Note: the PDK is modified. The flow below ran on IHP SG13G2 with a modified .lib file, in which the cells' delays, pin capacitances and power were randomly rescaled. The results are therefore not those of the original IHP SG13G2. The other PDK files (.lef, .gds, wire RC) are unchanged.

## src/rtl/dlfpu_op_scheduler_if.sv

```systemverilog
// Bundle of request, FPU and response signals for dlfpu_op_scheduler.
// The slave modport is the scheduler's view; master is the environment
// (requesters, FPU core and response consumer) that surrounds it.
interface dlfpu_op_scheduler_if #(
  parameter int NUM_REQ = 4
);
  localparam int ID_W = $clog2(NUM_REQ);

  logic [NUM_REQ-1:0]    req_valid;
  logic [NUM_REQ-1:0]    req_ready;
  logic [4*NUM_REQ-1:0]  req_op;
  logic [32*NUM_REQ-1:0] req_a;
  logic [16*NUM_REQ-1:0] req_b;

  logic [3:0]            fpu_ena;
  logic [31:0]           fpu_a;
  logic [15:0]           fpu_b;
  logic [15:0]           fpu_result;
  logic [4:0]            fpu_exc;

  logic                  rsp_valid;
  logic                  rsp_ready;
  logic [ID_W-1:0]       rsp_id;
  logic [15:0]           rsp_result;
  logic [4:0]            rsp_exc;

  logic                  busy;

  modport master (
    output req_valid, req_op, req_a, req_b, fpu_result, fpu_exc, rsp_ready,
    input  req_ready, fpu_ena, fpu_a, fpu_b, rsp_valid, rsp_id, rsp_result,
           rsp_exc, busy
  );

  modport slave (
    input  req_valid, req_op, req_a, req_b, fpu_result, fpu_exc, rsp_ready,
    output req_ready, fpu_ena, fpu_a, fpu_b, rsp_valid, rsp_id, rsp_result,
           rsp_exc, busy
  );
endinterface

```

## src/rtl/dlfpu_op_scheduler.sv

```systemverilog
// Round-robin scheduler sharing one DL-FPU unit between NUM_REQ requesters.
// A granted request drives the FPU for FPU_LAT+1 cycles, the result and
// flags are captured on the last of them and held until the response is
// taken. Opcode 4'b0000 is answered directly with an invalid-op flag.
// Optional feature: define DLFPU_SCHED_PRIO_EN to give requester 0 strict
// priority, with round-robin among the remaining requesters.
module dlfpu_op_scheduler #(
  parameter int NUM_REQ = 4,
  parameter int FPU_LAT = 1
) (
  input  logic                 clk,
  input  logic                 rst_n,
  dlfpu_op_scheduler_if.slave  bus
);
  localparam int ID_W = $clog2(NUM_REQ);
  localparam logic [ID_W-1:0] LAST_ID = ID_W'(NUM_REQ - 1);

  typedef enum logic [1:0] {
    IDLE,
    EXEC,
    RESP
  } state_t;

  state_t          state_q, state_d;
  logic [ID_W-1:0] ptr_q, ptr_d;
  logic [2:0]      cnt_q, cnt_d;
  logic [3:0]      fpu_ena_q, fpu_ena_d;
  logic [31:0]     fpu_a_q, fpu_a_d;
  logic [15:0]     fpu_b_q, fpu_b_d;
  logic            rsp_valid_q, rsp_valid_d;
  logic [ID_W-1:0] rsp_id_q, rsp_id_d;
  logic [15:0]     rsp_result_q, rsp_result_d;
  logic [4:0]      rsp_exc_q, rsp_exc_d;
  logic            busy_q, busy_d;

  logic            grant_vld;
  logic [ID_W-1:0] grant_idx;
  logic [ID_W-1:0] cand;
  logic            cand_ok;
  logic [3:0]      grant_op;
  logic [31:0]     grant_a;
  logic [15:0]     grant_b;
  logic [NUM_REQ-1:0] req_ready;

  // Arbiter: first valid requester found after the pointer, wrapping around.
  always_comb begin
    grant_vld = 1'b0;
    grant_idx = '0;
    cand      = ptr_q;
    cand_ok   = 1'b0;
`ifdef DLFPU_SCHED_PRIO_EN
    if (bus.req_valid[0]) begin
      grant_vld = 1'b1;
      grant_idx = '0;
    end
`endif
    for (int k = 0; k < NUM_REQ; k++) begin
      cand    = (cand == LAST_ID) ? '0 : cand + 1'b1;
      cand_ok = bus.req_valid[cand];
`ifdef DLFPU_SCHED_PRIO_EN
      cand_ok = cand_ok && (cand != '0);
`endif
      if (!grant_vld && cand_ok) begin
        grant_vld = 1'b1;
        grant_idx = cand;
      end
    end
  end

  // Operand mux for the winning requester and the one-hot accept.
  always_comb begin
    grant_op  = bus.req_op[{grant_idx, 2'b00} +: 4];
    grant_a   = bus.req_a[{grant_idx, 5'b00000} +: 32];
    grant_b   = bus.req_b[{grant_idx, 4'b0000} +: 16];
    req_ready = '0;
    if ((state_q == IDLE) && grant_vld) begin
      req_ready[grant_idx] = 1'b1;
    end
  end

  // Next-state and registered-output computation for the sequencer.
  always_comb begin
    state_d      = state_q;
    ptr_d        = ptr_q;
    cnt_d        = cnt_q;
    fpu_ena_d    = fpu_ena_q;
    fpu_a_d      = fpu_a_q;
    fpu_b_d      = fpu_b_q;
    rsp_valid_d  = rsp_valid_q;
    rsp_id_d     = rsp_id_q;
    rsp_result_d = rsp_result_q;
    rsp_exc_d    = rsp_exc_q;
    case (state_q)
      IDLE: begin
        if (grant_vld) begin
          rsp_id_d = grant_idx;
`ifdef DLFPU_SCHED_PRIO_EN
          if (grant_idx != '0) begin
            ptr_d = grant_idx;
          end
`else
          ptr_d = grant_idx;
`endif
          if (grant_op == 4'b0000) begin
            state_d      = RESP;
            rsp_valid_d  = 1'b1;
            rsp_result_d = 16'h0000;
            rsp_exc_d    = 5'b00001;
          end else begin
            state_d   = EXEC;
            cnt_d     = 3'(FPU_LAT);
            fpu_ena_d = grant_op;
            fpu_a_d   = grant_a;
            fpu_b_d   = grant_b;
          end
        end
      end
      EXEC: begin
        if (cnt_q == 3'd0) begin
          state_d      = RESP;
          rsp_valid_d  = 1'b1;
          rsp_result_d = bus.fpu_result;
          rsp_exc_d    = bus.fpu_exc;
          fpu_ena_d    = 4'b0000;
          fpu_a_d      = '0;
          fpu_b_d      = '0;
        end else begin
          cnt_d = cnt_q - 3'd1;
        end
      end
      RESP: begin
        if (bus.rsp_ready) begin
          state_d     = IDLE;
          rsp_valid_d = 1'b0;
        end
      end
      default: begin
        state_d     = IDLE;
        rsp_valid_d = 1'b0;
        fpu_ena_d   = 4'b0000;
        fpu_a_d     = '0;
        fpu_b_d     = '0;
      end
    endcase
    busy_d = (state_d != IDLE);
  end

  // State register; an asynchronous reset drops any in-flight request.
  always_ff @(posedge clk or negedge rst_n) begin
    if (!rst_n) begin
      state_q      <= IDLE;
      ptr_q        <= LAST_ID;
      cnt_q        <= 3'd0;
      fpu_ena_q    <= 4'b0000;
      fpu_a_q      <= '0;
      fpu_b_q      <= '0;
      rsp_valid_q  <= 1'b0;
      rsp_id_q     <= '0;
      rsp_result_q <= '0;
      rsp_exc_q    <= '0;
      busy_q       <= 1'b0;
    end else begin
      state_q      <= state_d;
      ptr_q        <= ptr_d;
      cnt_q        <= cnt_d;
      fpu_ena_q    <= fpu_ena_d;
      fpu_a_q      <= fpu_a_d;
      fpu_b_q      <= fpu_b_d;
      rsp_valid_q  <= rsp_valid_d;
      rsp_id_q     <= rsp_id_d;
      rsp_result_q <= rsp_result_d;
      rsp_exc_q    <= rsp_exc_d;
      busy_q       <= busy_d;
    end
  end

  assign bus.req_ready  = req_ready;
  assign bus.fpu_ena    = fpu_ena_q;
  assign bus.fpu_a      = fpu_a_q;
  assign bus.fpu_b      = fpu_b_q;
  assign bus.rsp_valid  = rsp_valid_q;
  assign bus.rsp_id     = rsp_id_q;
  assign bus.rsp_result = rsp_result_q;
  assign bus.rsp_exc    = rsp_exc_q;
  assign bus.busy       = busy_q;

endmodule

```

## src/flat_wrapper.sv

```systemverilog
// flat-port wrapper written by rule: the top's interface ports become plain ports
module dlfpu_op_scheduler_flat 
#(
  parameter int NUM_REQ = 4,
  parameter int FPU_LAT = 1
)
  (clk, rst_n, bus_req_valid, bus_req_op, bus_req_a, bus_req_b, bus_fpu_result, bus_fpu_exc, bus_rsp_ready, bus_req_ready, bus_fpu_ena, bus_fpu_a, bus_fpu_b, bus_rsp_valid, bus_rsp_id, bus_rsp_result, bus_rsp_exc, bus_busy);
  dlfpu_op_scheduler_if #(.NUM_REQ(NUM_REQ)) bus_i ();
  input  logic clk;
  input  logic rst_n;
  input wire logic [$bits(bus_i.req_valid)-1:0] bus_req_valid;
  input wire logic [$bits(bus_i.req_op)-1:0] bus_req_op;
  input wire logic [$bits(bus_i.req_a)-1:0] bus_req_a;
  input wire logic [$bits(bus_i.req_b)-1:0] bus_req_b;
  input wire logic [$bits(bus_i.fpu_result)-1:0] bus_fpu_result;
  input wire logic [$bits(bus_i.fpu_exc)-1:0] bus_fpu_exc;
  input wire logic [$bits(bus_i.rsp_ready)-1:0] bus_rsp_ready;
  output wire logic [$bits(bus_i.req_ready)-1:0] bus_req_ready;
  output wire logic [$bits(bus_i.fpu_ena)-1:0] bus_fpu_ena;
  output wire logic [$bits(bus_i.fpu_a)-1:0] bus_fpu_a;
  output wire logic [$bits(bus_i.fpu_b)-1:0] bus_fpu_b;
  output wire logic [$bits(bus_i.rsp_valid)-1:0] bus_rsp_valid;
  output wire logic [$bits(bus_i.rsp_id)-1:0] bus_rsp_id;
  output wire logic [$bits(bus_i.rsp_result)-1:0] bus_rsp_result;
  output wire logic [$bits(bus_i.rsp_exc)-1:0] bus_rsp_exc;
  output wire logic [$bits(bus_i.busy)-1:0] bus_busy;
  assign bus_i.req_valid = bus_req_valid;
  assign bus_i.req_op = bus_req_op;
  assign bus_i.req_a = bus_req_a;
  assign bus_i.req_b = bus_req_b;
  assign bus_i.fpu_result = bus_fpu_result;
  assign bus_i.fpu_exc = bus_fpu_exc;
  assign bus_i.rsp_ready = bus_rsp_ready;
  assign bus_req_ready = bus_i.req_ready;
  assign bus_fpu_ena = bus_i.fpu_ena;
  assign bus_fpu_a = bus_i.fpu_a;
  assign bus_fpu_b = bus_i.fpu_b;
  assign bus_rsp_valid = bus_i.rsp_valid;
  assign bus_rsp_id = bus_i.rsp_id;
  assign bus_rsp_result = bus_i.rsp_result;
  assign bus_rsp_exc = bus_i.rsp_exc;
  assign bus_busy = bus_i.busy;
  dlfpu_op_scheduler #(.NUM_REQ(NUM_REQ), .FPU_LAT(FPU_LAT)) u_core (.clk(clk), .rst_n(rst_n), .bus(bus_i));
endmodule
```

## config.mk

```make
export PLATFORM = ihp-sg13g2
export DESIGN_NAME = dlfpu_op_scheduler_flat
export DESIGN_NICKNAME = d
export VERILOG_FILES = /design/src/rtl/dlfpu_op_scheduler_if.sv /design/src/rtl/dlfpu_op_scheduler.sv /design/src/flat_wrapper.sv
export SDC_FILE = /design/constraint.sdc
export NUM_CORES = 1
export LEC_CHECK = 0
export BUFFER_PORTS_ARGS = -buffer_cell sg13g2_buf_4
export CELL_PAD_IN_SITES_DETAIL_PLACEMENT = 0
export CELL_PAD_IN_SITES_GLOBAL_PLACEMENT = 2
export CORE_ASPECT_RATIO = 0.8
export CORE_MARGIN = 20
export CORE_UTILIZATION = 25
export DETAILED_ROUTE_END_ITERATION = 8
export LIB_FILES = /design/modified/sg13g2_stdcell_typ_1p20V_25C.lib
export MAX_ROUTING_LAYER = Metal4
export PLACE_DENSITY_LB_ADDON = 0.1
export SLEW_MARGIN = 20
export SYNTH_ARGS = -nofsm -noshare
export SYNTH_HDL_FRONTEND = slang
export SYNTH_SLANG_ARGS = --single-unit
```

## constraint.sdc

```tcl
create_clock -name clk -period 3.7 [get_ports clk]
set_clock_uncertainty 0.15 [all_clocks]
set_input_delay 0.74 -clock clk [delete_from_list [all_inputs] [get_ports clk]]
set_output_delay 0.74 -clock clk [all_outputs]
set_load 0.02 [all_outputs]
```

## ihp-sg13g2_excerpts/config.mk

```make
# Some lines of ihp-sg13g2/config.mk
# The design's config.mk overrides what is set with ?=.
export DONT_USE_CELLS += \
sg13g2_lgcp_1 \
sg13g2_sighold \
sg13g2_slgcp_1 \
sg13g2_dfrbp_2
export IO_PLACER_V ?= Metal2
export IO_PLACER_H ?= Metal3
export MIN_ROUTING_LAYER    ?= Metal2
export MAX_ROUTING_LAYER    ?= Metal5
```

## ihp-sg13g2_excerpts/tech.lef

```lef
# Some lines of ihp-sg13g2/lef/sg13g2_tech.lef
LAYER Metal2
  TYPE ROUTING ;
  DIRECTION VERTICAL ;
  PITCH 0.48 ;
  WIDTH 0.20 ;
END Metal2
LAYER Metal3
  TYPE ROUTING ;
  DIRECTION HORIZONTAL ;
  PITCH 0.42 ;
  WIDTH 0.20 ;
END Metal3
LAYER Metal4
  TYPE ROUTING ;
  DIRECTION VERTICAL ;
  PITCH 0.48 ;
  WIDTH 0.20 ;
END Metal4
LAYER Metal5
  TYPE ROUTING ;
  DIRECTION HORIZONTAL ;
  PITCH 0.42 ;
  WIDTH 0.20 ;
END Metal5
# Some lines of ihp-sg13g2/lef/sg13g2_stdcell.lef
SITE CoreSite
  CLASS CORE ;
  SIZE 0.48 BY 3.78 ;
END CoreSite
```

## ihp-sg13g2_excerpts/setRC.tcl

```tcl
# Some lines of ihp-sg13g2/setRC.tcl
# Resistance in kohm and capacitance in pF, per um of wire. Final timing uses extracted values instead.
set_layer_rc -layer Metal2 -resistance 2.53519E-03 -capacitance 1.69121E-04
set_layer_rc -layer Metal3 -resistance 1.54329E-03 -capacitance 1.82832E-04
set_layer_rc -layer Metal4 -resistance 6.31424E-04 -capacitance 1.66454E-04
set_layer_rc -layer Metal5 -resistance 6.84051E-04 -capacitance 8.57431E-05
set_wire_rc -signal -resistance 2.07259E-03 -capacitance 1.73072E-04
set_wire_rc -clock -resistance 2.48603E-03 -capacitance 1.44812E-04
```

## ihp-sg13g2_excerpts/modified/cells.lib

```liberty
/* Modified .lib (not the original IHP SG13G2 values) */
/* Excerpt of the modified library that the flow read. It holds, for a selection of cell families,
   the type with the most total area after synthesis of run 1. It also covers part of the worst
   setup path after layout of run 1. Delay tables are given for some arcs of that path, cut to the
   rows and columns near its slews and loads. The other tables are samples, cut to their first index
   points. Other cells, attributes and tables are omitted. */
/* /design/modified/sg13g2_stdcell_typ_1p20V_25C.lib (modified) */
library (sg13g2_stdcell_typ_1p20V_25C) {
  delay_model : table_lookup;
  capacitive_load_unit (1,pf);
  leakage_power_unit : "1pW";
  time_unit : "1ns";
  voltage_unit : "1V";
  nom_voltage : 1.2;
  power_lut_template (POWER_7x7ds1) {
    variable_1 : input_transition_time;
    variable_2 : total_output_net_capacitance;
  }
  lu_table_template (TIMING_DELAY_7x7ds1) {
    variable_1 : input_net_transition;
    variable_2 : total_output_net_capacitance;
  }
  power_lut_template (passive_POWER_7x1ds1) {
    variable_1 : input_transition_time;
  }
  cell (sg13g2_a21oi_2) {
    area : 14.5152;
    cell_leakage_power : 464.76;
    pin (Y) {
      direction : "output";
      function : "!((A1*A2)+B1)";
      timing () {
        related_pin : "A2";
        timing_sense : negative_unate;
        timing_type : combinational;
        cell_fall (TIMING_DELAY_7x7ds1) {
          index_1 ("0.0186, 0.0966, 0.174");
          index_2 ("0.001, 0.0468, 0.078");
          values ( \
            "0.0610877, 0.206888, 0.303098", \
            "0.103051, 0.262968, 0.359942", \
            "0.129955, 0.31137, 0.412356" \
          );
        }
      }
    }
    pin (A1) {
      direction : "input";
      capacitance : 0.00761508;
    }
    pin (A2) {
      direction : "input";
      capacitance : 0.00796517;
    }
    pin (B1) {
      direction : "input";
      capacitance : 0.00738854;
    }
  }
  cell (sg13g2_and2_1) {
    area : 9.072;
    cell_leakage_power : 227.056;
    pin (X) {
      direction : "output";
      function : "(A*B)";
      timing () {
        related_pin : "A";
        timing_sense : positive_unate;
        timing_type : combinational;
        cell_rise (TIMING_DELAY_7x7ds1) {
          index_1 ("0.0186, 0.0966, 0.174");
          index_2 ("0.001, 0.0234");
          values ( \
            "0.0590048, 0.120223", \
            "0.0876536, 0.149738", \
            "0.106454, 0.169274" \
          );
        }
      }
    }
    pin (A) {
      direction : "input";
      capacitance : 0.00333075;
    }
    pin (B) {
      direction : "input";
      capacitance : 0.00332232;
    }
  }
  cell (sg13g2_buf_1) {
    area : 7.2576;
    cell_leakage_power : 199.674;
    pin (X) {
      direction : "output";
      function : "A";
      timing () {
        related_pin : "A";
        timing_sense : positive_unate;
        timing_type : combinational;
        cell_rise (TIMING_DELAY_7x7ds1) {
          index_1 ("0.0966, 0.174, 0.3294");
          index_2 ("0.0234, 0.039, 0.0648");
          values ( \
            "0.138782, 0.179374, 0.246162", \
            "0.158824, 0.199339, 0.266239", \
            "0.188515, 0.228953, 0.295551" \
          );
        }
      }
    }
    pin (A) {
      direction : "input";
      capacitance : 0.00316875;
    }
  }
  cell (sg13g2_buf_4) {
    area : 14.5152;
    pin (X) {
      direction : "output";
      function : "A";
      timing () {
        related_pin : "A";
        timing_sense : positive_unate;
        timing_type : combinational;
        cell_rise (TIMING_DELAY_7x7ds1) {
          index_1 ("0.0186, 0.0966, 0.174");
          index_2 ("0.001, 0.0936, 0.156");
          values ( \
            "0.0659023, 0.136219, 0.177159", \
            "0.104683, 0.176099, 0.216827", \
            "0.132124, 0.205841, 0.246411" \
          );
        }
      }
    }
    pin (A) {
      direction : "input";
      capacitance : 0.00518301;
    }
  }
  cell (sg13g2_dfrbpq_1) {
    area : 48.9888;
    cell_leakage_power : 1153.77;
    pin (Q) {
      direction : "output";
      function : "IQ";
      timing () {
        related_pin : "CLK";
        timing_sense : non_unate;
        timing_type : rising_edge;
        cell_rise (TIMING_DELAY_7x7ds1) {
          index_1 ("0.0186, 0.0966");
          index_2 ("0.001, 0.0234");
          values ( \
            "0.146933, 0.208263", \
            "0.18225, 0.24412" \
          );
        }
      }
    }
    pin (CLK) {
      direction : "input";
      capacitance : 0.00337901;
      internal_power () {
        rise_power (passive_POWER_7x1ds1) {
          index_1 ("0.0186, 0.0966");
          values ( \
            "0.0154655, 0.0149247" \
          );
        }
      }
    }
    pin (D) {
      direction : "input";
      capacitance : 0.00173194;
    }
    pin (RESET_B) {
      direction : "input";
      capacitance : 0.00620573;
    }
    ff (IQ,IQN) {
      clear : "RESET_B'";
      clocked_on : "CLK";
      next_state : "D";
    }
  }
  cell (sg13g2_inv_1) {
    area : 5.4432;
    cell_leakage_power : 90.0946;
    pin (Y) {
      direction : "output";
      function : "!(A)";
      timing () {
        related_pin : "A";
        timing_sense : negative_unate;
        timing_type : combinational;
        cell_rise (TIMING_DELAY_7x7ds1) {
          index_1 ("0.0186, 0.0966");
          index_2 ("0.001, 0.0234, 0.039");
          values ( \
            "0.0310527, 0.128194, 0.193487", \
            "0.0601484, 0.192342, 0.260236" \
          );
        }
      }
    }
    pin (A) {
      direction : "input";
      capacitance : 0.00395708;
    }
  }
  cell (sg13g2_mux2_1) {
    area : 18.144;
    cell_leakage_power : 339.948;
    pin (X) {
      direction : "output";
      function : "(!S*A0)+(S*A1)";
      timing () {
        related_pin : "A0";
        timing_sense : positive_unate;
        timing_type : combinational;
        cell_rise (TIMING_DELAY_7x7ds1) {
          index_1 ("0.0186, 0.0966");
          index_2 ("0.001, 0.0234");
          values ( \
            "0.0762072, 0.144328", \
            "0.110464, 0.178905" \
          );
        }
      }
      internal_power () {
        related_pin : "S";
        rise_power (POWER_7x7ds1) {
          index_1 ("0.0186, 0.0966, 0.174");
          index_2 ("0.001, 0.0234");
          values ( \
            "0.00762449, 0.00794419", \
            "0.00754776, 0.00785125", \
            "0.00752155, 0.00776557" \
          );
        }
      }
    }
    pin (A0) {
      direction : "input";
      capacitance : 0.00347569;
    }
    pin (A1) {
      direction : "input";
      capacitance : 0.00360576;
    }
    pin (S) {
      direction : "input";
      capacitance : 0.00631289;
    }
  }
  cell (sg13g2_nand2b_1) {
    area : 9.072;
    pin (Y) {
      direction : "output";
      function : "!(!A_N*B)";
      timing () {
        related_pin : "A_N";
        timing_sense : positive_unate;
        timing_type : combinational;
        cell_rise (TIMING_DELAY_7x7ds1) {
          index_1 ("0.0186, 0.0966");
          index_2 ("0.001, 0.0234");
          values ( \
            "0.0599034, 0.135197", \
            "0.0982573, 0.174208" \
          );
        }
      }
    }
    pin (A_N) {
      direction : "input";
      capacitance : 0.00334085;
    }
    pin (B) {
      direction : "input";
      capacitance : 0.0045078;
    }
  }
  cell (sg13g2_nand4_1) {
    area : 10.8864;
    cell_leakage_power : 143.768;
    pin (Y) {
      direction : "output";
      function : "!(A*B*C*D)";
      internal_power () {
        related_pin : "D";
        rise_power (POWER_7x7ds1) {
          index_1 ("0.0186, 0.0966, 0.174");
          index_2 ("0.001, 0.0234, 0.039");
          values ( \
            "0.00337553, 0.00332131, 0.00331744", \
            "0.0030831, 0.00320099, 0.00312723", \
            "0.00311583, 0.00312049, 0.00315709" \
          );
        }
      }
    }
    pin (A) {
      direction : "input";
      capacitance : 0.00427783;
    }
    pin (B) {
      direction : "input";
      capacitance : 0.00448541;
    }
    pin (C) {
      direction : "input";
      capacitance : 0.00451331;
    }
    pin (D) {
      direction : "input";
      capacitance : 0.00446902;
    }
  }
  cell (sg13g2_nor2_1) {
    area : 7.2576;
    cell_leakage_power : 177.456;
    pin (Y) {
      direction : "output";
      function : "!(A+B)";
    }
    pin (A) {
      direction : "input";
      capacitance : 0.00407451;
    }
    pin (B) {
      direction : "input";
      capacitance : 0.00391154;
    }
  }
  cell (sg13g2_nor3_1) {
    area : 9.072;
    pin (Y) {
      direction : "output";
      function : "!(A+B+C)";
      timing () {
        related_pin : "B";
        timing_sense : negative_unate;
        timing_type : combinational;
        cell_rise (TIMING_DELAY_7x7ds1) {
          index_1 ("0.0966, 0.174");
          index_2 ("0.001, 0.0234, 0.039");
          values ( \
            "0.0762215, 0.236126, 0.344461", \
            "0.0888142, 0.256855, 0.365253" \
          );
        }
      }
    }
    pin (A) {
      direction : "input";
      capacitance : 0.00403471;
    }
    pin (B) {
      direction : "input";
      capacitance : 0.00404983;
    }
    pin (C) {
      direction : "input";
      capacitance : 0.00388434;
    }
  }
  cell (sg13g2_o21ai_1) {
    area : 9.072;
    cell_leakage_power : 260.878;
    pin (Y) {
      direction : "output";
      function : "!((A1+A2)*B1)";
      timing () {
        related_pin : "A1";
        timing_sense : negative_unate;
        timing_type : combinational;
        cell_rise (TIMING_DELAY_7x7ds1) {
          index_1 ("0.0186, 0.0966");
          index_2 ("0.001, 0.0234, 0.039");
          values ( \
            "0.0942465, 0.315314, 0.466687", \
            "0.134441, 0.361005, 0.512778" \
          );
        }
      }
    }
    pin (A1) {
      direction : "input";
      capacitance : 0.00374242;
    }
    pin (A2) {
      direction : "input";
      capacitance : 0.00370807;
    }
    pin (B1) {
      direction : "input";
      capacitance : 0.00356269;
    }
  }
  cell (sg13g2_or2_1) {
    area : 9.072;
    cell_leakage_power : 142.47;
    pin (X) {
      direction : "output";
      function : "(A+B)";
      timing () {
        related_pin : "A";
        timing_sense : positive_unate;
        timing_type : combinational;
        cell_rise (TIMING_DELAY_7x7ds1) {
          index_1 ("0.0186, 0.0966, 0.174");
          index_2 ("0.001, 0.0234, 0.039");
          values ( \
            "0.0738404, 0.160267, 0.217164", \
            "0.122525, 0.209637, 0.266603", \
            "0.153921, 0.242172, 0.299085" \
          );
        }
      }
    }
    pin (A) {
      direction : "input";
      capacitance : 0.00251812;
    }
    pin (B) {
      direction : "input";
      capacitance : 0.00234306;
    }
  }
}
```

(results with the modified .lib)
# Use of the excerpt's cells after synthesis of run 1

Instances and area:

| cell             | number | area (um^2) |
|---|---|---|
| dfrbpq_1         | 84     | 4,115.1 |
| nand4_1          | 156    | 1,698.3 |
| mux2_1           | 54     | 979.8 |
| and2_1           | 55     | 499.0 |
| buf_1            | 47     | 341.1 |
| o21ai_1          | 25     | 226.8 |
| inv_1            | 26     | 141.5 |
| nor2_1           | 15     | 108.9 |
| a21oi_2          | 5      | 72.6 |
| nand2b_1         | 6      | 54.4 |
| nor3_1           | 6      | 54.4 |
| buf_4            | 3      | 43.5 |
| or2_1            | 3      | 27.2 |
| other types (17) | 195    | 2,013.8 |
| all cells        | 680    | 10,376.4 |

# Worst setup path after layout of run 1, arc by arc

Loads are pin plus wire capacitance. Wire resistance can move a delay away from a plain table lookup.

Kind: input port to flip-flop
Arrival at the input port: 0.7400 ns

Arc by arc:

| cell     | arc      | edge in and out | wire delay to the input (ns) | slew at the input (ns) | fanout | output load (pF) | cell delay (ns) | output arrival (ns) |
|---|---|---|---|---|---|---|---|---|
| buf_4    | A to X   | rise to rise    | 0.0002                       | 0.0003                 | 4      | 0.0279           | 0.0770          | 0.8171 |
| nand2b_1 | A_N to Y | rise to rise    | 0.0001                       | 0.0395                 | 1      | 0.0097           | 0.0995          | 0.9168 |
| a21oi_2  | A2 to Y  | rise to fall    | 0.0001                       | 0.0634                 | 3      | 0.0153           | 0.1331          | 1.0500 |
| nor3_1   | B to Y   | fall to rise    | 0.0002                       | 0.1004                 | 2      | 0.0181           | 0.1991          | 1.2492 |
| buf_1    | A to X   | rise to rise    | 0.0002                       | 0.2037                 | 6      | 0.0303           | 0.1821          | 1.4315 |
| buf_1    | A to X   | rise to rise    | 0.0003                       | 0.1208                 | 6      | 0.0447           | 0.1998          | 1.6317 |
| buf_1    | A to X   | rise to rise    | 0.0009                       | 0.1738                 | 6      | 0.0467           | 0.2185          | 1.8511 |
| buf_1    | A to X   | rise to rise    | 0.0015                       | 0.1820                 | 5      | 0.0288           | 0.1742          | 2.0268 |
| buf_1    | A to X   | rise to rise    | 0.0004                       | 0.1155                 | 6      | 0.0376           | 0.1801          | 2.2074 |
| buf_1    | A to X   | rise to rise    | 0.0009                       | 0.1476                 | 8      | 0.0473           | 0.2137          | 2.4219 |
| nand4_1  | C to Y   | rise to fall    | 0.0009                       | 0.1839                 | 1      | 0.0079           | 0.2111          | 2.6339 |
| nand4_1  | D to Y   | fall to rise    | 0.0001                       | 0.1538                 | 1      | 0.0066           | 0.1203          | 2.7543 |
| mux2_1   | A0 to X  | rise to rise    | 0.0001                       | 0.0858                 | 1      | 0.0023           | 0.1097          | 2.8640 |

Arrival: 2.8640 ns
Required time: 3.7602 ns
Setup slack: 0.8962 ns

(results with the modified .lib)
==> results.json, run 1 <==
{
  "status": "finished, violations left",
  "violations": "max-fanout violations",
  "grt_pass1_vias": 7162,
  "yosys.area_share.simple": 0.363,
  "routed-via-count": 6662,
  "synthCells": 680,
  "grt_max_degree": 17,
  "min_path_type": "flip-flop to flip-flop",
  "final_area_mm2": 0.0159,
  "antennaDiodeCount": 0,
  "fin_crit_sh": 0.758,
  "syn_avg_cell_area_um2": 15.3,
  "synth-xor-area-share": 0,
  "cts_tree": "done",
  "cts-resized-gates": 0,
  "clockBufferDepth": 2,
  "cts_setup_buffers": 0,
  "clk_pin_slew_worst_paths_ns": 0.03,
  "power_switching_share": 0.327,
  "yosysWarnings": 1,
  "num_rows": 47,
  "clock_sinks": 84,
  "clockPowerShare": 0.194,
  "relSlewSlack": 0.786,
  "ys_seq_area_frac": 0.397,
  "p_leak_nw": 2820,
  "grt_usage": 0.117,
  "syn_nets": 916,
  "hold_buffers": 0,
  "p_per_area_mw_per_mm2": 417,
  "p_int_mw": 4.46,
  "grt_setup_unrepaired": "false",
  "drc_errors": 0,
  "cts_made_buffers": 17,
  "syn_area_mm2": 0.0104,
  "place_congestion": 0.727,
  "worstSetupStartpointType": "input pin",
  "drv_cap": 0,
  "postPlaceCellArea_mm2": 0.0150,
  "drive_above_1_share": 0.333,
  "p_total_mw": 6.62,
  "ir_drop_mv": 6.96,
  "insertion_delay_ns": 0.33,
  "h-tree-depth": 4,
  "worst_pin_slew_ns": 0.538,
  "power_frac_seq": 0.365,
  "drv_fanout": 1,
  "n_tap_cell": 0,
  "timing.hold.ws_ns": 0.144,
  "antenna_found_initial": 0,
  "synth_comb_area_leader": "simple AND/OR/NAND/NOR gates",
  "portBuffers": 316,
  "wl_per_cell_um": 36.1,
  "layoutNonFillerInstCount": 1070,
  "final_max_slew_viol_count": 0,
  "hold_viol_final": 0,
  "die_w_um": 268,
  "fillers": 2570,
  "power_frac_comb": 0.441,
  "fin_nets": 1296,
  "core_area_mm2": 0.0404,
  "yosysUniqueCellTypes": 30,
  "cts-root-buf": "buf_8",
  "dpl_worst_slack_ns": 0.636,
  "crit_type": "input pin to flip-flop",
  "viasPerCell": 6.23,
  "die_h_um": 222,
  "top_level_ports": 317,
  "area_growth_pct": 53.0,
  "tns_ns": 0,
  "routed_wirelength_um": 38600,
  "fmax_ghz": 0.357,
  "fin_crit_ns": 2.80,
  "critPathArrivalTime_ns": 2.86,
  "ant_nets": 0,
  "drtIter0Drc": 361,
  "critPathMaxFanout": 8,
  "fp.dieArea_mm2": 0.0595,
  "overflow": 0,
  "place_inst": 1041,
  "grt_pass1_wl_um": 56000,
  "drtPass1Iterations": 5,
  "setup_viol": 0,
  "layout_setup_ws_ns": 0.896,
  "synth-seq-cells": 84,
  "critPathCaptureType": "flip-flop",
  "yosys-mux-area-fraction": 0.0981,
  "start_util": 0.257,
  "utilization": 0.393,
  "synth-compound-area-share": 0.0454,
  "crit_required_ns": 3.76,
  "switchingPower_mw": 2.16,
  "post-dp-hpwl_um": 33800
}
[sequential cells by signal, indices dropped and copies added (netlist names)]
name and flops:
u_core.bus.rsp_result 16, u_core.bus.rsp_exc 5, u_core.bus.fpu_b 16, u_core.cnt_q 3
u_core.bus.busy 1, u_core.bus.rsp_valid 1, u_core.bus.rsp_id 2, u_core.bus.fpu_a 32
u_core.state_q 2, u_core.bus.fpu_ena 4, u_core.ptr_q 2
[power by group through the flow]
stage,clock network [mW],logic [mW],registers [mW]
2_1_floorplan,0,2.00,2.52
3_3_place_gp,0,2.90,2.43
3_5_place_dp,0,2.93,2.44
4_1_cts,1.31,2.93,2.42
5_1_grt,1.35,3.15,2.44
6_report,1.28,2.92,2.42
[kinds of logic (layout without fill, tap and decap cells)]
kind of cell,count (synthesis),in the layout
AND/OR/NAND/NOR,388,388
buffers and inverters,107,497
flip-flops,84,84
AO/OA/AOI/OAI,46,46
multiplexers,55,55
[critical path, cell delays in order]
cell,delay [ns]
buf_4,0.08
nand2b_1,0.10
a21oi_2,0.13
nor3_1,0.20
buf_1,0.18
buf_1,0.20
buf_1,0.22
buf_1,0.17
buf_1,0.18
buf_1,0.21
nand4_1,0.21
nand4_1,0.12
mux2_1,0.11
[per-layer routing]
metal	part of all wire	vias up	GRT usage	wire [um]
Metal3	0.46	122	0.142	17800
Metal4	0.010	0	0	392
Metal2	0.53	3179	0.202	20400
Metal1	-	3361	-	-
Metal5	0	-	-	0
[synthesized netlist by cell type]
cell | count | area [um^2]
nand4_1 | 156 | 1700
nand3_1 | 104 | 943
dfrbpq_1 | 84 | 4120
and2_1 | 55 | 499
mux2_1 | 54 | 980
buf_1 | 47 | 341
nand2_1 | 27 | 196
inv_1 | 26 | 142
buf_2 | 25 | 227
o21ai_1 | 25 | 227
nor2_1 | 15 | 109
a21oi_1 | 7 | 63.5
nand2b_1 | 6 | 54.4
nor3_1 | 6 | 54.4
nor4_1 | 6 | 65.3
a21oi_2 | 5 | 72.6
a22oi_1 | 5 | 54.2
buf_16 | 5 | 227
buf_4 | 3 | 43.5
nor2b_1 | 3 | 27.2
or2_1 | 3 | 27.2
a21o_1 | 2 | 25.4
a221oi_1 | 2 | 29.0
nand2_2 | 2 | 21.8
or3_1 | 2 | 25.4
and3_1 | 1 | 12.7
buf_8 | 1 | 23.6
mux4_1 | 1 | 38.1
nor2b_2 | 1 | 12.7
nor4_2 | 1 | 21.8
[layout by cell type, fill, tap and decap left out, types with 7 or more instances in the layout]
cell type / n
buf_4: 316
nand4_1: 156
buf_1: 124
nand3_1: 104
dfrbpq_1: 84
and2_1: 55
mux2_1: 54
nand2_1: 27
inv_1: 26
o21ai_1: 25
buf_16: 16
nor2_1: 15
buf_2: 14
a21oi_1: 7
[area by class of cell]
cell class | instances | area, um^2 | share of cell area
Sequential cell | 84 | 4120 | 0.259
Clock buffer | 29 | 858 | 0.0541
Inverter | 26 | 142 | 0.00891
Multi-Input combinational cell | 489 | 5260 | 0.331
Timing Repair Buffer | 442 | 5500 | 0.347
[final timing paths]
path | from | to | slack [ns] | cells past startpoint
setup / recovery | bus_req_valid[2] | u_core.bus.fpu_b[6] | 0.90 | 13
hold / removal | u_core.cnt_q[2] | u_core.cnt_q[2] | 0.14 | 1
setup reg to reg | u_core.ptr_q[1] | u_core.bus.fpu_b[6] | 1.16 | 12
hold reg to reg | u_core.cnt_q[2] | u_core.cnt_q[2] | 0.14 | 1
max in group asynchronous | rst_n | u_core.bus.rsp_result[0] | 2.10 | 4
min in group asynchronous | rst_n | u_core.bus.fpu_b[5] | 0.49 | 1
Power figures use the tool's default switching activity.
==> run 2, diff against run 1 <==
Settings changed: ABC_AREA set to 1.
Clock period 3.7 ns to 2.6 ns, I/O delays scaled along.
(results with the modified .lib)
==> run 2 against run 1 <==
The run still ends with max-fanout violations unresolved; highest routed layer unchanged; register-to-register slack worse by 0.87 ns; non-clock buffer count is 13 lower; critical path depth decreased by 2; sequential share of layout area fell by 1.7 points; cell area increased by 6.9%; cell count up 19%; largest cell class is now multi-input gates; clock-buffer cell count stayed put.
==> results.json, run 2 <==
{
  "synth_top_area_share": 0.368,
  "setup_viol": 0,
  "routed_wirelength_um": 38300,
  "yosysWarnings": 1,
  "critPathSlowestCell": "dfrbpq_1",
  "die_w_um": 277,
  "area_growth_pct": 51.7,
  "mostFrequentLayoutCells": "buf_4 (325), nand2_1 (252), nor3_1 (100)",
  "cp_slowest_stage_delay_ns": 0.24,
  "drv_cap": 0,
  "portBuffers": 316,
  "synth_common_cells": "nand2_1 (252), nor3_1 (100), dfrbpq_1 (84)",
  "clock_sinks": 84,
  "grt_max_degree": 17,
  "worst_pin_slew_ns": 0.396,
  "fillers": 2907,
  "insertion_delay_ns": 0.32,
  "synthCells": 873,
  "crit_required_ns": 1.93,
  "drtIter0Drc": 245,
  "relSlewSlack": 0.842,
  "utilization": 0.388,
  "cts_made_buffers": 17,
  "num_rows": 49,
  "clockBufferDepth": 2,
  "syn_nets": 1109,
  "drive_above_1_share": 0.406,
  "cpMostUsedCell": "nor2_1",
  "antennaDiodeCount": 0,
  "violations": "max-fanout violations",
  "synth-seq-cells": 84,
  "final_max_slew_viol_count": 0,
  "antenna_found_initial": 0,
  "top_level_ports": 317,
  "metal4WireLength_um": 299,
  "syn_area_mm2": 0.0112,
  "synth_area_leaders": "dfrbpq_1 (37%), nand2_1 (16%), nor3_1 (8.1%), nor2b_2 (6.8%), nor2_2 (6.1%)",
  "n_tap_cell": 0,
  "worstPathCellList": "buf_2 > nor2b_1 > nor2_1 > nor2b_2 > nor2_1 > nor2b_1 > nor2_1 > nor2_2 > nand2_1 > nor2_1 > buf_4",
  "critPathCaptureType": "output port",
  "fp.dieArea_mm2": 0.0634,
  "wl_per_cell_um": 30.1,
  "ys_seq_area_frac": 0.368,
  "crit_type": "flip-flop to output port",
  "drv_fanout": 1,
  "clk_pin_slew_worst_paths_ns": 0.03,
  "worstSetupStartpointType": "flip-flop",
  "viasPerCell": 5.24,
  "drc_errors": 0,
  "grt_pass1_vias": 7524,
  "cts-root-buf": "buf_8",
  "grt_pass1_wl_um": 55600,
  "wl_metal2_um": 21100,
  "wl_metal3_um": 17000,
  "overflow": 0,
  "post-dp-hpwl_um": 33100,
  "critPathArrivalTime_ns": 1.69,
  "ant_nets": 0,
  "syn_avg_cell_area_um2": 12.8,
  "synth_ff_type": "dfrbpq_1",
  "routed-via-count": 6663,
  "netlist.top_cell.by_area": "dfrbpq_1",
  "place_congestion": 0.701,
  "hold_viol_final": 0,
  "status": "finished, violations left",
  "fin_nets": 1498,
  "yosysUniqueCellTypes": 22,
  "grt_setup_unrepaired": "true",
  "cts_tree": "done",
  "final_common_cell": "buf_4",
  "core_area_mm2": 0.0437,
  "fin_crit_ns": 2.36,
  "largest_register_ff_count": 32,
  "min_path_type": "flip-flop to flip-flop",
  "grt_usage": 0.109,
  "synth.most_common_cell": "nand2_1",
  "hold_buffers": 0,
  "fmax_ghz": 0.423,
  "die_h_um": 229,
  "h-tree-depth": 4,
  "start_util": 0.256,
  "critPathMaxFanout": 8,
  "drtPass1Iterations": 4,
  "fin_crit_sh": 0.909
}
-- run 2: cell types whose count changed in the layout (fill, tap and decap cells not counted), sizes merged, moves of 5 or more --
cell / previous run / this run
o21ai: 25 / 1
nor2: 15 / 127
nand3: 104 / 1
mux2: 54 / 0
nor2b: 4 / 106
buf: 471 / 458
nor3: 6 / 102
inv: 26 / 56
a21oi: 12 / 5
nand4: 156 / 48
nand2: 29 / 257
nor4: 7 / 0
a22oi: 5 / 0
and2: 55 / 23
-- run 2: stage by stage --
step / cell area, um^2 / TNS [ns] / std cells / hold WS, ns / setup slack [ns]
2_1_floorplan: 11200 / 0 / 873 / 0.140 / 0.447
3_3_place_gp: 16100 / 0 / 1241 / 0.148 / 0.0748
3_5_place_dp: 16100 / 0 / 1241 / 0.161 / 0.0404
4_1_cts: 16900 / 0 / 1270 / 0.172 / 0.0689
5_1_grt: 17000 / -0.00724 / 1272 / 0.180 / -0.00724
6_report: 17000 / 0 / 1272 / 0.168 / 0.238
-- run 2: cell families after synthesis --
kind of cell / synth area share
simple gates: 0.529
buf+inv: 0.0970
flops: 0.368
compound gates: 0.00486
xor+xnor: 0.00130
-- run 2: layout make-up --
type	count	area [um^2]	share of cell area
clock buffers	29	858	0.0506
flip-flops and latches	84	4120	0.242
repair buffers	429	5710	0.336
multi-input cells	674	5990	0.353
inverters	56	305	0.0180
-- run 2: final timing paths --
path | from | end | slack, ns | depth (start not counted)
worst max-delay path | u_core.ptr_q[0] | bus_req_ready[0] | 0.24 | 11
worst min-delay path | u_core.cnt_q[2] | u_core.cnt_q[2] | 0.17 | 2
worst max register to register | u_core.ptr_q[0] | u_core.bus.fpu_a[28] | 0.29 | 20
worst min register to register | u_core.cnt_q[2] | u_core.cnt_q[2] | 0.17 | 2
max in group asynchronous | rst_n | u_core.bus.fpu_b[8] | 1.43 | 3
min in group asynchronous | rst_n | u_core.bus.rsp_result[7] | 0.26 | 1
-- run 2: what timing repair did --
action | in CTS | in global routing
setup endpoints to repair | 0 | 45
gates resized for setup | 0 | 5
setup buffers | 0 | 2
-- run 2: routing by layer --
metal,vias to the layer above,global-route usage,part of all wire
Metal5,-,-,0
Metal4,0,0,0.0078
Metal2,3006,0.192,0.55
Metal3,53,0.129,0.44
Metal1,3604,-,-
-- run 2: critical path, delay by kind of cell (launching register included) --
family,cells,cell delay (ns)
DFF,1,0.24
and+or+nand+nor,9,0.84
buffers and inverters,2,0.28
Power of run 2 is left out: the tool's default activity adds up to more than one toggle a clock period on the data nets, which glitch-free logic cannot reach.
==> run 3, diff against run 2 <==
Settings changed: ABC_AREA 1 to not set, ABC_CLOCK_PERIOD_IN_PS set to 2600.
(results with the modified .lib)
==> run 3 against run 2 <==
The flow still finishes with violations (max-fanout violations); routed wire length increased by 3.3%; die area down 6.1%; clock-buffer cell count did not move; non-clock buffer count up 36; worst setup slack better by 0.062 ns; register-to-register slack hardly changed; cell count down 14%; via count grew 2.1%; first-iteration DRC count increased by 56%; critical path depth decreased by 1; maximum frequency up 2.7%; critical path type is now input pin to flip-flop; highest routed layer unchanged.
==> results.json, run 3 (same netlist as run 1, synthesis figures left out) <==
{
  "status": "finished, violations left",
  "violations": "max-fanout violations",
  "cts_made_buffers": 17,
  "wl_per_cell_um": 36.2,
  "overflow": 0,
  "antenna_found_initial": 0,
  "wl_metal2_um": 20700,
  "fin_nets": 1319,
  "h-tree-depth": 4,
  "hold_buffers": 0,
  "clk_pin_slew_worst_paths_ns": 0.03,
  "grt_pass1_vias": 7373,
  "n_tap_cell": 0,
  "drtPass1Iterations": 5,
  "seqCellArea_mm2": 0.00412,
  "ff2ff_setup_slack_ns": 0.30,
  "clock_sinks": 84,
  "routed-via-count": 6802,
  "final_max_slew_viol_count": 0,
  "top_level_ports": 317,
  "ant_nets": 0,
  "relSlewSlack": 0.818,
  "drc_errors": 0,
  "grt_usage": 0.120,
  "antennaDiodeCount": 0,
  "utilization": 0.400,
  "grt_pass1_wl_um": 57400,
  "routed_wirelength_um": 39600,
  "cts_setup_buffers": 0,
  "grt_max_degree": 17,
  "p_per_area_mw_per_mm2": 601,
  "area_growth_pct": 55.7,
  "num_rows": 47,
  "p_leak_nw": 2800,
  "cts-resized-gates": 0,
  "cts_tree": "done",
  "viasPerCell": 6.22,
  "drtIter0Drc": 381,
  "tns_ns": 0,
  "place_congestion": 0.731,
  "drive_above_1_share": 0.349,
  "drv_cap": 0,
  "metal4WireLength_um": 705,
  "mostFrequentLayoutCells": "buf_4 (320), nand4_1 (156), buf_1 (121)",
  "portBuffers": 316,
  "critPathMaxFanout": 8,
  "fmax_ghz": 0.435,
  "final_common_cell": "buf_4",
  "fillers": 2567,
  "min_path_type": "flip-flop to flip-flop",
  "crit_type": "input pin to flip-flop",
  "crit_required_ns": 2.66,
  "critPathArrivalTime_ns": 2.36,
  "clockBufferDepth": 2,
  "wl_metal3_um": 18200,
  "fp.dieArea_mm2": 0.0595,
  "largest_register_ff_count": 32,
  "start_util": 0.257,
  "insertion_delay_ns": 0.33,
  "ir_drop_mv": 5.81,
  "die_h_um": 222,
  "worstSetupStartpointType": "input pin",
  "fin_crit_ns": 2.30,
  "core_area_mm2": 0.0404,
  "post-dp-hpwl_um": 34400,
  "grt_setup_unrepaired": "false",
  "critPathCaptureType": "flip-flop",
  "hold_viol_final": 0,
  "setup_viol": 0,
  "worst_pin_slew_ns": 0.457,
  "multi_input_area_mm2": 0.00526,
  "drv_fanout": 1,
  "die_w_um": 268,
  "fin_crit_sh": 0.885,
  "cts-root-buf": "buf_8"
}
==> run 3: per-stage QoR <==
step,power (mW),cells,instance area [um^2],hold WS [ns],worst slack [ns]
2_1_floorplan,6.44,680,10400,0.118,0.440
3_3_place_gp,7.83,1061,15300,0.130,0.134
3_5_place_dp,7.89,1064,15300,0.137,-0.0267
4_1_cts,9.76,1093,16200,0.146,0.236
5_1_grt,10.2,1093,16200,0.156,0.0997
6_report,9.70,1093,16200,0.146,0.300
==> run 3: cell type report <==
cell class / count / share of cell area
clock buffers: 29 / 0.0531
inverters: 26 / 0.00876
multi-input cells: 489 / 0.325
flip-flops and latches: 84 / 0.255
repair buffers: 465 / 0.358
==> run 3: path summary, 6_finish.rpt <==
kind / startpoint / end / cells after the start
max: bus_req_valid[0] / u_core.bus.fpu_b[2] / 10
min: u_core.cnt_q[2] / u_core.cnt_q[2] / 1
max reg2reg: u_core.ptr_q[1] / u_core.bus.fpu_b[2] / 9
min reg2reg: u_core.cnt_q[2] / u_core.cnt_q[2] / 1
max in group asynchronous: rst_n / u_core.bus.rsp_result[14] / 4
min in group asynchronous: rst_n / u_core.bus.fpu_b[1] / 1
==> run 3: metal layers <==
metal / part of all wire / GRT usage
Metal2: 0.52 / 0.208
Metal3: 0.46 / 0.145
Metal4: 0.018 / 0.000741
Metal5: 0 / -
==> run 3: critical path, stage by stage <==
cell	delay, ns
buf_4	0.06
nand2b_1	0.12
a21oi_2	0.21
or3_1	0.26
a21oi_2	0.16
a22oi_1	0.26
buf_4	0.21
buf_8	0.09
buf_1	0.24
mux2_1	0.22
==> run 3: power by group <==
group / internal [mW] / switching (mW) / total (mW)
Combinational: 1.99 / 2.44 / 4.43
Clock: 1.28 / 0.554 / 1.84
Sequential: 3.26 / 0.176 / 3.44
